$ cat config.mk
export PLATFORM = ihp-sg13g2
export DESIGN_NAME = swu_buffer_scheduler
export DESIGN_NICKNAME = d
export VERILOG_FILES = /design/src/rtl/swu_pkg.sv /design/src/rtl/swu_ring_ptr.sv /design/src/rtl/swu_buffer_scheduler.sv
export SDC_FILE = /design/constraint.sdc
export NUM_CORES = 1
export LEC_CHECK = 0
export ABC_AREA = 0
export ABC_CLOCK_PERIOD_IN_PS = 1400
export BUFFER_PORTS_ARGS = -buffer_cell sg13g2_buf_2
export CORE_UTILIZATION = 30
export CTS_BUF_LIST = sg13g2_buf_8
export CTS_CLUSTER_SIZE = 5
export DETAILED_ROUTE_END_ITERATION = 10
export PLACE_DENSITY = 0.57
export REMOVE_ABC_BUFFERS = 1
export SLEW_MARGIN = 10
export SYNTH_ARGS = -nofsm -noshare
export SYNTH_HDL_FRONTEND = slang
export SYNTH_SLANG_ARGS = --single-unit
$ cat constraint.sdc
create_clock -name aclk -period 1.4 [get_ports aclk]
set_input_delay 0.14 -clock aclk [delete_from_list [all_inputs] [get_ports aclk]]
set_output_delay 0.14 -clock aclk [all_outputs]
set_load 0.05 [all_outputs]
$ cat src/rtl/swu_pkg.sv
// swu_pkg: shared enums and sizing helpers for the sliding-window line-buffer scheduler
package swu_pkg;
  typedef enum logic [1:0] {RUN, DRAIN, RESTART} state_e;
  function automatic int ofm_dim(int ifm, int k, int s);
    return (ifm - k) / s + 1;
  endfunction
  function automatic int used_rows(int ifm, int k, int s);
    return (ofm_dim(ifm, k, s) - 1) * s + k;
  endfunction
  function automatic int cw(int n);
    return n > 1 ? $clog2(n) : 1;
  endfunction
endpackage

$ cat src/rtl/swu_ring_ptr.sv
// swu_ring_ptr: modulo-N slot pointer (clk, rst, clr, adv in; ptr out) advancing by STEP via compare-and-subtract
module swu_ring_ptr #(
  parameter int N = 4,
  parameter int STEP = 1,
  parameter int W = 2
) (
  input  logic         clk,
  input  logic         rst,
  input  logic         clr,
  input  logic         adv,
  output logic [W-1:0] ptr
);
  logic [W:0] sum;
  logic [W-1:0] ptr_d, ptr_q;
  always_comb begin
    sum = {1'b0, ptr_q} + (W+1)'(STEP);
    ptr_d = clr ? '0 : !adv ? ptr_q : sum >= (W+1)'(N) ? W'(sum - (W+1)'(N)) : W'(sum);
  end
  always_ff @(posedge clk) ptr_q <= rst ? '0 : ptr_d;
  assign ptr = ptr_q;
endmodule

$ cat src/rtl/swu_buffer_scheduler.sv
// swu_buffer_scheduler: line-buffer frame sequencer; writer handshake (wr_*), reader grant/done (rd_*), occupancy, frame_restart
module swu_buffer_scheduler
  import swu_pkg::*;
#(
  parameter int IFM_DIM = 8,
  parameter int K = 3,
  parameter int STRIDE = 2,
  parameter int BUFFER_ROWS = 4
) (
  input  logic                          aclk,
  input  logic                          areset,
  input  logic                          wr_valid,
  output logic                          wr_ready,
  output logic                          wr_en,
  output logic [cw(BUFFER_ROWS)-1:0]    wr_row,
  output logic [cw(IFM_DIM)-1:0]        wr_col,
  input  logic                          rd_req,
  output logic                          rd_grant,
  output logic [cw(BUFFER_ROWS)-1:0]    rd_base_row,
  input  logic                          rd_done,
  output logic [cw(BUFFER_ROWS+1)-1:0]  occupancy,
  output logic                          frame_restart
);
  localparam int OFM = ofm_dim(IFM_DIM, K, STRIDE);
  localparam int USED = used_rows(IFM_DIM, K, STRIDE);
  localparam int RW = cw(BUFFER_ROWS);
  localparam int CW = cw(IFM_DIM);
  localparam int OW = cw(BUFFER_ROWS + 1);
  localparam int IW = cw(IFM_DIM + 1);
  localparam int UW = cw(OFM + 1);
  state_e state_d, state_q;
  logic [CW-1:0] wr_col_d, wr_col_q;
  logic [IW-1:0] in_row_d, in_row_q;
  logic [UW-1:0] out_row_d, out_row_q;
  logic [OW-1:0] occ_d, occ_q;
  logic rd_busy_d, rd_busy_q, rd_grant_d, rd_grant_q;
  logic hs, col_wrap, commit, rel, last, restart, grant_cond;
  always_ff @(posedge aclk)
    if (areset) begin
      state_q <= RUN;
      wr_col_q <= '0;
      in_row_q <= '0;
      out_row_q <= '0;
      occ_q <= '0;
      rd_busy_q <= 1'b0;
      rd_grant_q <= 1'b0;
    end else begin
      state_q <= state_d;
      wr_col_q <= wr_col_d;
      in_row_q <= in_row_d;
      out_row_q <= out_row_d;
      occ_q <= occ_d;
      rd_busy_q <= rd_busy_d;
      rd_grant_q <= rd_grant_d;
    end
  always_comb
    state_d = state_q == RUN ? (last ? (in_row_q < IW'(IFM_DIM) ? DRAIN : RESTART) : RUN)
            : state_q == DRAIN ? (col_wrap && in_row_q == IW'(IFM_DIM - 1) ? RESTART : DRAIN)
            : RUN;
  always_comb begin
    wr_ready = state_q == RUN ? (occ_q < OW'(BUFFER_ROWS)) && (in_row_q < IW'(USED)) : state_q == DRAIN;
    wr_en = hs && state_q == RUN;
    frame_restart = state_q == RESTART;
  end
  // counters hold their terminal values through RESTART and clear on the edge leaving it
  always_comb begin
    restart = state_q == RESTART;
    hs = wr_valid & wr_ready;
    col_wrap = hs && wr_col_q == CW'(IFM_DIM - 1);
    commit = col_wrap && state_q == RUN;
    rel = rd_done & rd_busy_q;
    last = rel && out_row_q == UW'(OFM - 1);
    grant_cond = rd_req && !rd_busy_q && occ_q >= OW'(K) && out_row_q < UW'(OFM) && state_q == RUN;
    wr_col_d = restart || col_wrap ? '0 : hs ? wr_col_q + 1'b1 : wr_col_q;
    in_row_d = restart ? '0 : in_row_q + IW'(col_wrap);
    out_row_d = restart ? '0 : out_row_q + UW'(rel);
    occ_d = restart || last ? '0 : occ_q + OW'(commit) - (rel ? OW'(STRIDE) : '0);
    rd_busy_d = !restart && (grant_cond || (rd_busy_q && !rel));
    rd_grant_d = grant_cond;
  end
  swu_ring_ptr #(.N(BUFFER_ROWS), .STEP(1), .W(RW)) u_wr_ptr (
    .clk(aclk), .rst(areset), .clr(restart), .adv(commit), .ptr(wr_row)
  );
  swu_ring_ptr #(.N(BUFFER_ROWS), .STEP(STRIDE), .W(RW)) u_rd_ptr (
    .clk(aclk), .rst(areset), .clr(restart), .adv(rel && !last), .ptr(rd_base_row)
  );
  assign wr_col = wr_col_q;
  assign occupancy = occ_q;
  assign rd_grant = rd_grant_q;
endmodule

Word-level counts from Yosys, hierarchy flattened
Index checks and enable logic that the tools add are counted.

cells by class
  add/subtract/negate cells = 9
  order comparisons = 7
  equal/unequal tests = 5
  muxes and demuxes = 9
  bitwise logic cells = 2
  reduce and logical (&&, ||, !) cells = 24

operators by type and width
  kind                                                                                  count
  2-bit two-way mux                                                                     8
  1-bit logical AND                                                                     13
  3-bit greater-or-equal comparator (second input constant)                             2
  2-bit OR reduction                                                                    3
  4-bit by 1-bit adder with 4-bit output                                                1
  2-bit == test (second input constant)                                                 2
  4-bit by 3-bit == test with 1-bit output (second input constant)                      1
  1-bit zero test                                                                       4
  4-bit by 3-bit less-than comparator with 1-bit output (second input constant)         1
  4-bit less-than comparator (second input constant)                                    1
  2-bit by 1-bit subtractor with 2-bit output (second input constant)                   2
  2-bit by 1-bit adder with 3-bit output (second input constant)                        1
  2-bit by 2-bit adder with 3-bit output (second input constant)                        1
  3-bit by 1-bit adder with 3-bit output                                                1
  3-bit by 1-bit adder with 3-bit output (second input constant)                        1
  3-bit == test (second input constant)                                                 1
  3-bit by 2-bit greater-or-equal comparator with 1-bit output (second input constant)  1
  1-bit logical OR                                                                      3
  3-bit less-than comparator (second input constant)                                    1
  3-bit by 2-bit subtractor with 3-bit output                                           1
  2-bit by 1-bit adder with 2-bit output                                                1
  1-bit AND                                                                             2
  2-bit by 1-bit == test with 1-bit output (second input constant)                      1
  2-bit zero test                                                                       1
  other kinds (2)                                                                       2

storage, ports and cells
  register bits = 20
  input bits = 5
  output and inout port bits = 14

Depth between registers and ports, before layout
Gate-level depths: netlist of run 1.

  depth in word-level cells = 9
  depth in mapped cells = 5
  depth with buffers taken out = 4

Modules after synthesis
From an unflattened synthesis of run 1, not the netlist that was laid out.

second synthesis, totals
  cells, all modules = 121
  area total of the unflattened synthesis = 1981.3 um^2

by module, submodules not included
  module                    times used  cells each  area each (um^2)  seq. area each (um^2)
  swu_buffer_scheduler      1           106         1701.9            783.8
  swu_ring_ptr at u_wr_ptr  1           8           170.6             98.0
  swu_ring_ptr at u_rd_ptr  1           7           108.9             49.0

Least setup slack after synthesis of run 1
No wires, ideal clock.

  path kind = reg-to-reg
  start = register state_q[1]
  end = register out_row_q[0]
  setup time = 124 ps
  arrival time = 1099 ps
  data required time = 1276 ps
  setup slack = 177 ps
  stages on the path, launching flop included = 6
  path buffers = 2
  period minus slack after synthesis = 1223 ps
  cell sequence = dfrbpq_1 nor2b_1 or2_1 buf_1 buf_1 nor2_1

on the way
  longest elaborated chain between the ends = 2

RTL lines
  element                              RTL line                    RTL
  from (decl)                          swu_buffer_scheduler.sv:31  state_e state_d, state_q;
  from (signal assigned)               swu_buffer_scheduler.sv:48  state_q <= state_d;
  2-bit == test                        --
  net frame_restart                    swu_buffer_scheduler.sv:22  output logic frame_restart
  2-bit OR reduction (no source line)  --
  to (signal assigned)                 swu_buffer_scheduler.sv:51  out_row_q <= out_row_d;
  to (decl)                            swu_buffer_scheduler.sv:34  logic [UW-1:0] out_row_d, out_row_q;

The timed path passes the listed nets, and every way through them passes these cells.
A chain may end at the register's enable or synchronous reset.

Worst setup path after layout of run 1
  start = register in_row_q[0]
  end = output wr_ready

on the way
  longest elaborated chain between the ends = 3

RTL lines
  element                                                RTL line                    RTL
  from (decl)                                            swu_buffer_scheduler.sv:33  logic [IW-1:0] in_row_d, in_row_q;
  from (signal assigned)                                 swu_buffer_scheduler.sv:50  in_row_q <= in_row_d;
  4-bit by 3-bit less-than comparator with 1-bit output  swu_buffer_scheduler.sv:61  wr_ready = state_q == RUN ? (occ_q < OW'(BUFFER_ROWS)) && (in_row_q < IW'(USED)) : state_q == DRAIN;
  1-bit logical AND                                      swu_buffer_scheduler.sv:61
  1-bit two-way mux                                      swu_buffer_scheduler.sv:61
  to (decl)                                              swu_buffer_scheduler.sv:13  output logic wr_ready,

No other way between the ends.

==> impl_metrics.env, run 1 <==
export IMPL_syn_area_per_cell_um2=16.4
export IMPL_grt_overflow_total=0
export IMPL_drv_fanout=0
export IMPL_slew_limit_headroom=0.918
export IMPL_clkTransAtPathRegs_ns=0.03
export IMPL_clockBufferDepth=2
export IMPL_period_minus_slack_ns=1.28
export IMPL_clock_sinks=19
export IMPL_num_vias=856
export IMPL_grtUsageTotal=0.0390
export IMPL_cts_root_buf="buf_8"
export IMPL_slowest_delay_ns=0.23
export IMPL_syn_area_um2=1860
export IMPL_die_h_um=114
export IMPL_dp_hpwl_mm=2.61
export IMPL_ys_ff_latch=19
export IMPL_maxCapViolCount=0
export IMPL_grt_pass1_vias=917
export IMPL_drive_above_1_share=0.156
export IMPL_fin_crit_sh=0.913
export IMPL_rsz0062_at_grt="no"
export IMPL_place_congestion=0.493
export IMPL_die_w_um=114
export IMPL_core_area_um2=5910
export IMPL_drc=0
export IMPL_rows=20
export IMPL_numPlacedInstances=148
export IMPL_netlist_cell_type_count=28
export IMPL_utilization=0.384
export IMPL_slew_viol_final=0
export IMPL_p_total_w=0.00120
export IMPL_ys_seq_area_frac=0.501
export IMPL_antenna_found_initial=0
export IMPL_hp_class="input pin to flip-flop"
export IMPL_cts_resized=0
export IMPL_cp_cell_sequence="nand3_1 -> a21oi_2 -> buf_1 -> nor2_1 -> buf_2"
export IMPL_grt_pass1_wl_mm=5.46
export IMPL_grt_max_degree=9
export IMPL_io_pins=19
export IMPL_area_delta_synth_final_pct=22.2
export IMPL_arrival_ns=1.14
export IMPL_critPathRequiredTime_ns=1.26
export IMPL_dp_slack_ns=0.236
export IMPL_ctsHoldBuffers=0
export IMPL_antennaDiodeCount=0
export IMPL_taps=0
export IMPL_cp_num_buf_inv=2
export IMPL_dieArea_um2=12900
export IMPL_cts_tree="done"
export IMPL_post_cts_setup_buffers=0
export IMPL_cp_max_fo=8
export IMPL_critPathKind="flip-flop to output pin"
export IMPL_slowest_stage="dfrbpq_1"
export IMPL_numCtsBuffers=5
export IMPL_drtIter0Drc=78
export IMPL_crit_path_start_kind="flip-flop"
export IMPL_htree_levels=2
export IMPL_tns_ns=0
export IMPL_worst_slew_pin_slew_ns=0.207
export IMPL_start_util=0.314
export IMPL_skew_ns=0.00127
export IMPL_vias_per_cell=5.56
export IMPL_insertion_delay_ns=0.14
export IMPL_ant_nets=0
export IMPL_finalNetCount=160
export IMPL_cp_top_family="buffers and inverters"
export IMPL_wire_per_inst_um=21.6
export IMPL_peakVddDrop_mv=2.57
export IMPL_routed_wl_mm=3.32
export IMPL_fin_cells=154
export IMPL_synthCells=113
export IMPL_yosys_warnings=1
export IMPL_cp_end_kind="output pin"
export IMPL_setup_viol=0
export IMPL_worst_slack_ns=0.121
export IMPL_first_pass_iters=4
export IMPL_hold_viol=0
export IMPL_status="finished clean"
export IMPL_fmax_mhz=782
export IMPL_power_leakage_nw=232
export IMPL_port_buffers=17
export IMPL_power_density_nw_per_um2=527
-- final timing paths --
kind                                 startpoint               to  slack (ns)  cells after the start
worst max-delay path                in_row_q[0]         wr_ready        0.12                      5
worst min-delay path                     areset       state_q[1]        0.15                      2
worst max register to register      in_row_q[0]      in_row_q[0]        0.29                      5
worst min register to register  u_rd_ptr.ptr[1]  u_rd_ptr.ptr[1]        0.32                      2
-- registers in the layout, summed over array words and instances (netlist names), 2 cells and up --
register,flops
out_row_q,2
occupancy,3
in_row_q,4
wr_col,3
u_wr_ptr.ptr,2
state_q,2
-- synthesized netlist by cell type, drive strengths merged --
library cell	count	share of area
dfrbpq	19	0.50
nor2	15	0.059
a21oi	11	0.054
nand3	8	0.039
nand4	7	0.041
o21ai	6	0.029
xor2	6	0.047
buf	5	0.021
nand2	5	0.020
or3	5	0.034
nand2b	4	0.020
nor3	3	0.015
nor2b	2	0.0098
nor4	2	0.018
or2	2	0.0098
or4	2	0.016
xnor2	2	0.016
a21o	1	0.0068
and2	1	0.0049
and3	1	0.0068
and4	1	0.0078
inv	1	0.0029
mux2	1	0.0098
nand3b	1	0.0068
tiehi	1	0.0039
tielo	1	0.0039
-- layout make-up --
| class | count | area [um^2] |
|---|---|---|
| inverters | 1 | 5.44 |
| repair buffers | 22 | 191 |
| tie cells | 20 | 145 |
| flip-flops and latches | 19 | 931 |
| clock buffers | 5 | 118 |
| clock inverters | 1 | 5.44 |
| multi-input cells | 86 | 875 |
| fillers | 397 | 3650 |
-- metrics by stage --
step / cell area, um^2 / hold slack [ns]
after floorplan: 1950 / 0.193
after global placement: 2140 / 0.298
after detailed placement: 2140 / 0.295
after CTS: 2260 / 0.145
after global routing: 2270 / 0.147
final: 2270 / 0.147
-- placed cells by master (no fill, tap or decap) --
master | synthesis | routed
dfrbpq_1 | 19 | 19
tiehi | 1 | 19
buf_2 | 1 | 17
nor2_1 | 15 | 15
a21oi_1 | 11 | 10
nand3_1 | 8 | 8
nand4_1 | 7 | 7
xor2_1 | 6 | 6
o21ai_1 | 6 | 6
nand2_1 | 5 | 5
or3_1 | 5 | 5
buf_8 | 0 | 5
buf_1 | 4 | 5
nand2b_1 | 4 | 4
nor3_1 | 3 | 3
nor2b_1 | 2 | 2
xnor2_1 | 2 | 2
or2_1 | 2 | 2
inv_1 | 1 | 2
or4_1 | 2 | 2
a21oi_2 | 0 | 1
nor4_2 | 1 | 1
and3_1 | 1 | 1
and4_1 | 1 | 1
and2_1 | 1 | 1
mux2_1 | 1 | 1
nor4_1 | 1 | 1
nand3b_1 | 1 | 1
a21o_1 | 1 | 1
tielo | 1 | 1
-- worst register-to-register path, stage by stage, from the launching register on --
cell and delay (ns):
dfrbpq_1 0.23, nand3_1 0.22, a21oi_2 0.16, buf_1 0.18, o21ai_1 0.10, a21oi_1 0.08
-- kinds of logic (layout without fill, tap and decap cells) --
group	count (synthesis)	after routing	synth area share
simple gates	59	59	0.306
flops	19	19	0.501
compound gates	18	18	0.0898
xor+xnor	8	8	0.0625
buf+inv	6	29	0.0234
other cells	2	20	0.00781
mux	1	1	0.00977
-- power breakdown --
part           internal [W]  switching, W
sequential         0.000740    0.00000363
combinational     0.0000114     0.0000303
clock              0.000265      0.000146
-- routing by layer --
metal / vias up / wire length, um / part of all wire / GRT usage
Metal2: 378 / 1690 / 0.51 / 0.0896
Metal1: 475 / - / - / -
Metal5: - / 0 / 0 / 0
Metal4: 0 / 24 / 0.0072 / 0
Metal3: 3 / 1610 / 0.48 / 0.0685
No activity file was read; power rests on OpenSTA's default activity.
==> run 2: changes to the inputs <==
CELL_PAD_IN_SITES_DETAIL_PLACEMENT = 1   (was unset)
CELL_PAD_IN_SITES_GLOBAL_PLACEMENT = 1   (was unset)
PLACE_DENSITY = 0.67   (was 0.57)
==> run 2 against run 1 <==
Compared with the run above: count of clock-buffer cells in the layout unchanged; global-route usage increased by 0.31 points; sequential share of layout area decreased by 0.16 points; largest power group unchanged; register-to-register slack got worse by 0.07 ns; setup slack got worse by 0.0022 ns; clock skew about the same; design area increased by 0.40%.
==> impl_metrics.env, run 2 (synthesized netlist as in run 1, its figures left out) <==
export IMPL_arrival_ns=1.14
export IMPL_clock_sinks=19
export IMPL_num_vias=859
export IMPL_first_pass_iters=3
export IMPL_wire_per_inst_um=23.1
export IMPL_port_buffers=17
export IMPL_power_density_nw_per_um2=524
export IMPL_cp_endpoint="wr_ready"
export IMPL_antenna_found_initial=0
export IMPL_cts_resized=0
export IMPL_tns_ns=0
export IMPL_insertion_delay_ns=0.14
export IMPL_wl_metal2_mm=1.97
export IMPL_grt_pass1_vias=928
export IMPL_drtIter0Drc=65
export IMPL_grtUsageTotal=0.0421
export IMPL_critPathRequiredTime_ns=1.26
export IMPL_cp_max_fo=8
export IMPL_taps=0
export IMPL_setup_viol=0
export IMPL_grt_max_degree=9
export IMPL_hold_viol=0
export IMPL_top_layer="Metal3"
export IMPL_period_minus_slack_ns=1.28
export IMPL_antennaDiodeCount=0
export IMPL_drv_fanout=0
export IMPL_rows=20
export IMPL_cts_tree="done"
export IMPL_cp_end_kind="output pin"
export IMPL_start_util=0.314
export IMPL_metal3_length_mm=1.63
export IMPL_ant_nets=0
export IMPL_dp_hpwl_mm=2.83
export IMPL_wl_metal4_um=0
export IMPL_finalNetCount=162
export IMPL_clkTransAtPathRegs_ns=0.03
export IMPL_fin_cells=156
export IMPL_fmax_mhz=781
export IMPL_reg2reg_slack_ns=0.22
export IMPL_r2r_start="in_row_q[0]"
export IMPL_grt_overflow_total=0
export IMPL_largest_reg_flops=4
export IMPL_numCtsBuffers=5
export IMPL_top_register="in_row_q"
export IMPL_skew_ns=0.00129
export IMPL_worst_slew_pin_slew_ns=0.229
export IMPL_htree_levels=2
export IMPL_hold_slack_ns=0.153
export IMPL_rsz0062_at_grt="no"
export IMPL_p_total_w=0.00119
export IMPL_slew_limit_headroom=0.909
export IMPL_worst_r2r_endpoint="wr_col[0]"
export IMPL_crit_path_start="in_row_q[0]"
export IMPL_status="finished clean"
export IMPL_fin_crit_sh=0.915
export IMPL_dieArea_um2=12900
export IMPL_grt_pass1_wl_mm=5.70
export IMPL_maxCapViolCount=0
export IMPL_die_w_um=114
export IMPL_crit_path_start_kind="flip-flop"
export IMPL_slew_viol_final=0
export IMPL_final_cell_mix="dfrbpq_1 (19), tiehi (19), buf_2 (17)"
export IMPL_vias_per_cell=5.51
export IMPL_critPathKind="flip-flop to output pin"
export IMPL_drc=0
export IMPL_reg2reg_depth=6
export IMPL_io_pins=19
export IMPL_routed_wl_mm=3.61
export IMPL_peakVddDrop_mv=3.07
export IMPL_numPlacedInstances=148
export IMPL_hp_class="input pin to flip-flop"
export IMPL_area_delta_synth_final_pct=22.7
export IMPL_die_h_um=114
export IMPL_clockBufferDepth=2
export IMPL_power_leakage_nw=224
export IMPL_core_area_um2=5910
export IMPL_cts_root_buf="buf_8"
export IMPL_drive_above_1_share=0.147
export IMPL_place_congestion=0.506
==> run 2: cell count changes in the layout (fill, tap and decap cells not counted), sizes merged <==
cell	previous run	this run
buf	27	29
==> run 2: stage by stage <==
stage / util / setup slack, ns / instance area, um^2
2_1_floorplan: - / 0.171 / 1950
3_3_place_gp: 0.362 / 0.238 / 2140
3_5_place_dp: 0.362 / 0.197 / 2140
4_1_cts: 0.383 / 0.0737 / 2260
5_1_grt: 0.385 / 0.0199 / 2280
6_report: 0.385 / 0.119 / 2280
==> run 2: area by class of cell <==
cell class / instances / area [um^2]
Inverter: 1 / 5.44
Multi-Input combinational cell: 86 / 869
Clock inverter: 1 / 5.44
Sequential cell: 19 / 931
Tie cell: 20 / 145
Timing Repair Buffer: 24 / 205
Clock buffer: 5 / 118
Fill cell: 421 / 3640
==> run 2: power by group <==
| part | internal, W | switching, W |
|---|---|---|
| clock network | 0.000265 | 0.000144 |
| registers | 0.000740 | 0.00000398 |
| logic | 0.0000110 | 0.0000306 |
| total | 0.00102 | 0.000179 |
==> run 2: repair_timing <==
action                     in CTS  in global routing
hold buffers                    0                  0
setup buffers                   0                  2
setup endpoints to repair       0                  1
==> run 2: layer usage <==
metal	up-vias	global-route usage
Metal1	480	-
Metal2	379	0.108
Metal3	0	0.0657
Metal4	0	0
Metal5	-	0
==> run 2: worst max-delay path, stage by stage (launching register included) <==
cell and delay [ns]:
dfrbpq_1 0.23, nand3_1 0.18, a21oi_1 0.18, buf_1 0.20, nor2_1 0.06, buf_2 0.14
==> run 2: worst min-delay path by stage <==
stage          startpoint    endpoint  slack [ns]  cells past startpoint
2_1_floorplan      areset  state_q[1]        0.19                      1
3_3_place_gp       areset  state_q[1]        0.30                      2
3_5_place_dp       areset  state_q[1]        0.31                      2
4_1_cts            areset  state_q[1]        0.15                      2
5_1_grt            areset    rd_grant        0.17                      2
6_report           areset  state_q[1]        0.15                      2
==> run 3: changes to the inputs <==
CELL_PAD_IN_SITES_DETAIL_PLACEMENT = unset   (was 1)
CELL_PAD_IN_SITES_GLOBAL_PLACEMENT = unset   (was 1)
CORE_UTILIZATION = 40   (was 30)
PLACE_DENSITY = 0.7   (was 0.67)
RECOVER_POWER = 100   (was unset)
==> run 3 against run 2 <==
Compared with the run above: critical path type unchanged; power decreased by 0.17%; design area decreased by 2.5%; global-route usage increased by 0.62 points; critical path depth decreased by 2; sequential power about the same; wire length decreased by 11%.
==> impl_metrics.env, run 3 (synthesized netlist as in run 1, its figures left out) <==
export IMPL_status="finished clean"
export IMPL_rows=17
export IMPL_fin_cells=153
export IMPL_cts_resized=0
export IMPL_place_congestion=0.472
export IMPL_port_buffers=17
export IMPL_slew_viol_final=0
export IMPL_peakVddDrop_mv=2.03
export IMPL_grtUsageTotal=0.0483
export IMPL_taps=0
export IMPL_pwr_share_seq=0.623
export IMPL_worst_slew_pin_slew_ns=0.346
export IMPL_routed_wl_mm=3.20
export IMPL_fmax_mhz=801
export IMPL_hold_viol=0
export IMPL_power_leakage_nw=139
export IMPL_num_vias=861
export IMPL_slew_limit_headroom=0.862
export IMPL_grt_overflow_total=0
export IMPL_dieArea_um2=10600
export IMPL_grt_pass1_wl_mm=5.47
export IMPL_cts_root_buf="buf_8"
export IMPL_insertion_delay_ns=0.14
export IMPL_period_minus_slack_ns=1.25
export IMPL_maxCapViolCount=0
export IMPL_area_delta_synth_final_pct=19.6
export IMPL_fin_crit_sh=0.891
export IMPL_p_comb_frac=0.034
export IMPL_io_pins=19
export IMPL_largest_reg_flops=4
export IMPL_clkTransAtPathRegs_ns=0.03
export IMPL_first_pass_iters=4
export IMPL_cp_max_fo=7
export IMPL_p_int_w=0.00102
export IMPL_drtIter0Drc=59
export IMPL_ant_nets=0
export IMPL_start_util=0.427
export IMPL_drc=0
export IMPL_hp_class="input pin to flip-flop"
export IMPL_arrival_ns=1.11
export IMPL_dp_hpwl_mm=2.49
export IMPL_critPathKind="flip-flop to output pin"
export IMPL_netSwitchingFraction=0.149
export IMPL_cp_end_kind="output pin"
export IMPL_clkPwrFrac=0.342
export IMPL_wire_per_inst_um=20.9
export IMPL_htree_levels=2
export IMPL_die_w_um=103
export IMPL_core_area_um2=4350
export IMPL_numCtsBuffers=5
export IMPL_grt_max_degree=9
export IMPL_grt_pass1_vias=890
export IMPL_clockBufferDepth=2
export IMPL_crit_path_start_kind="flip-flop"
export IMPL_tns_ns=0
export IMPL_drv_fanout=0
export IMPL_numPlacedInstances=147
export IMPL_netSwitchingPower_w=0.000177
export IMPL_die_h_um=103
export IMPL_antennaDiodeCount=0
export IMPL_critPathRequiredTime_ns=1.26
export IMPL_setup_viol=0
export IMPL_dp_slack_ns=0.210
export IMPL_skew_ns=0.00125
export IMPL_rsz0062_at_grt="no"
export IMPL_antenna_found_initial=0
export IMPL_ctsHoldBuffers=0
export IMPL_top_register="in_row_q"
export IMPL_cts_tree="done"
export IMPL_vias_per_cell=5.63
export IMPL_worst_slack_ns=0.152
export IMPL_drive_above_1_share=0.0588
export IMPL_final_cell_mix="dfrbpq_1 (19), tiehi (19), buf_1 (17)"
export IMPL_clock_sinks=19
export IMPL_post_cts_setup_buffers=0
export IMPL_power_density_nw_per_um2=537
export IMPL_finalNetCount=159
[run 3: cell count changes in the layout (fill, tap and decap cells not counted), sizes merged]
| cell | previous run | this run |
|---|---|---|
| buf | 29 | 26 |
[run 3: layout make-up]
type / count / area (um^2)
repair buffers: 21 / 160
tie cells: 20 / 145
clock inverters: 1 / 5.44
inverters: 1 / 5.44
fillers: 270 / 2130
multi-input cells: 86 / 858
clock buffers: 5 / 118
flip-flops and latches: 19 / 931
[run 3: path summary, 6_finish.rpt]
check | to | startpoint | depth (start not counted) | slack, ns
max | wr_en | state_q[0] | 3 | 0.15
max reg2reg | occupancy[2] | state_q[0] | 4 | 0.18
min | rd_grant | areset | 2 | 0.15
min reg2reg | u_rd_ptr.ptr[1] | u_rd_ptr.ptr[1] | 2 | 0.32
[run 3: per-stage QoR]
stage               power (W)   util  hold slack [ns]  cell area, um^2
floorplan            0.000776      -            0.193             1950
global placement     0.000790  0.491            0.297             2130
detailed placement   0.000791  0.491            0.304             2130
CTS                   0.00121  0.519            0.151             2260
global route          0.00124  0.511            0.160             2220
finish                0.00119  0.511            0.155             2220
[run 3: worst max-delay path, cell delays in order, from the launching register on]
cell and delay (ns):
dfrbpq_1 0.22, nor4_1 0.33, and3_1 0.20, buf_1 0.21
[run 3: power groups by stage]
| stage | sequential, W | combinational [W] | clock (W) |
|---|---|---|---|
| after floorplan | 0.000755 | 0.0000205 | 0 |
| after global placement | 0.000749 | 0.0000404 | 0 |
| after detailed placement | 0.000749 | 0.0000416 | 0 |
| after CTS | 0.000743 | 0.0000417 | 0.000422 |
| after global routing | 0.000743 | 0.0000460 | 0.000451 |
| final | 0.000743 | 0.0000411 | 0.000408 |
[run 3: layer usage]
metal,global-route usage,share of wire,routed length [um],vias up
Metal1,-,-,-,473
Metal2,0.130,0.55,1770,381
Metal3,0.0706,0.43,1370,7
Metal4,0,0.017,53,0
Metal5,0,0,0,-
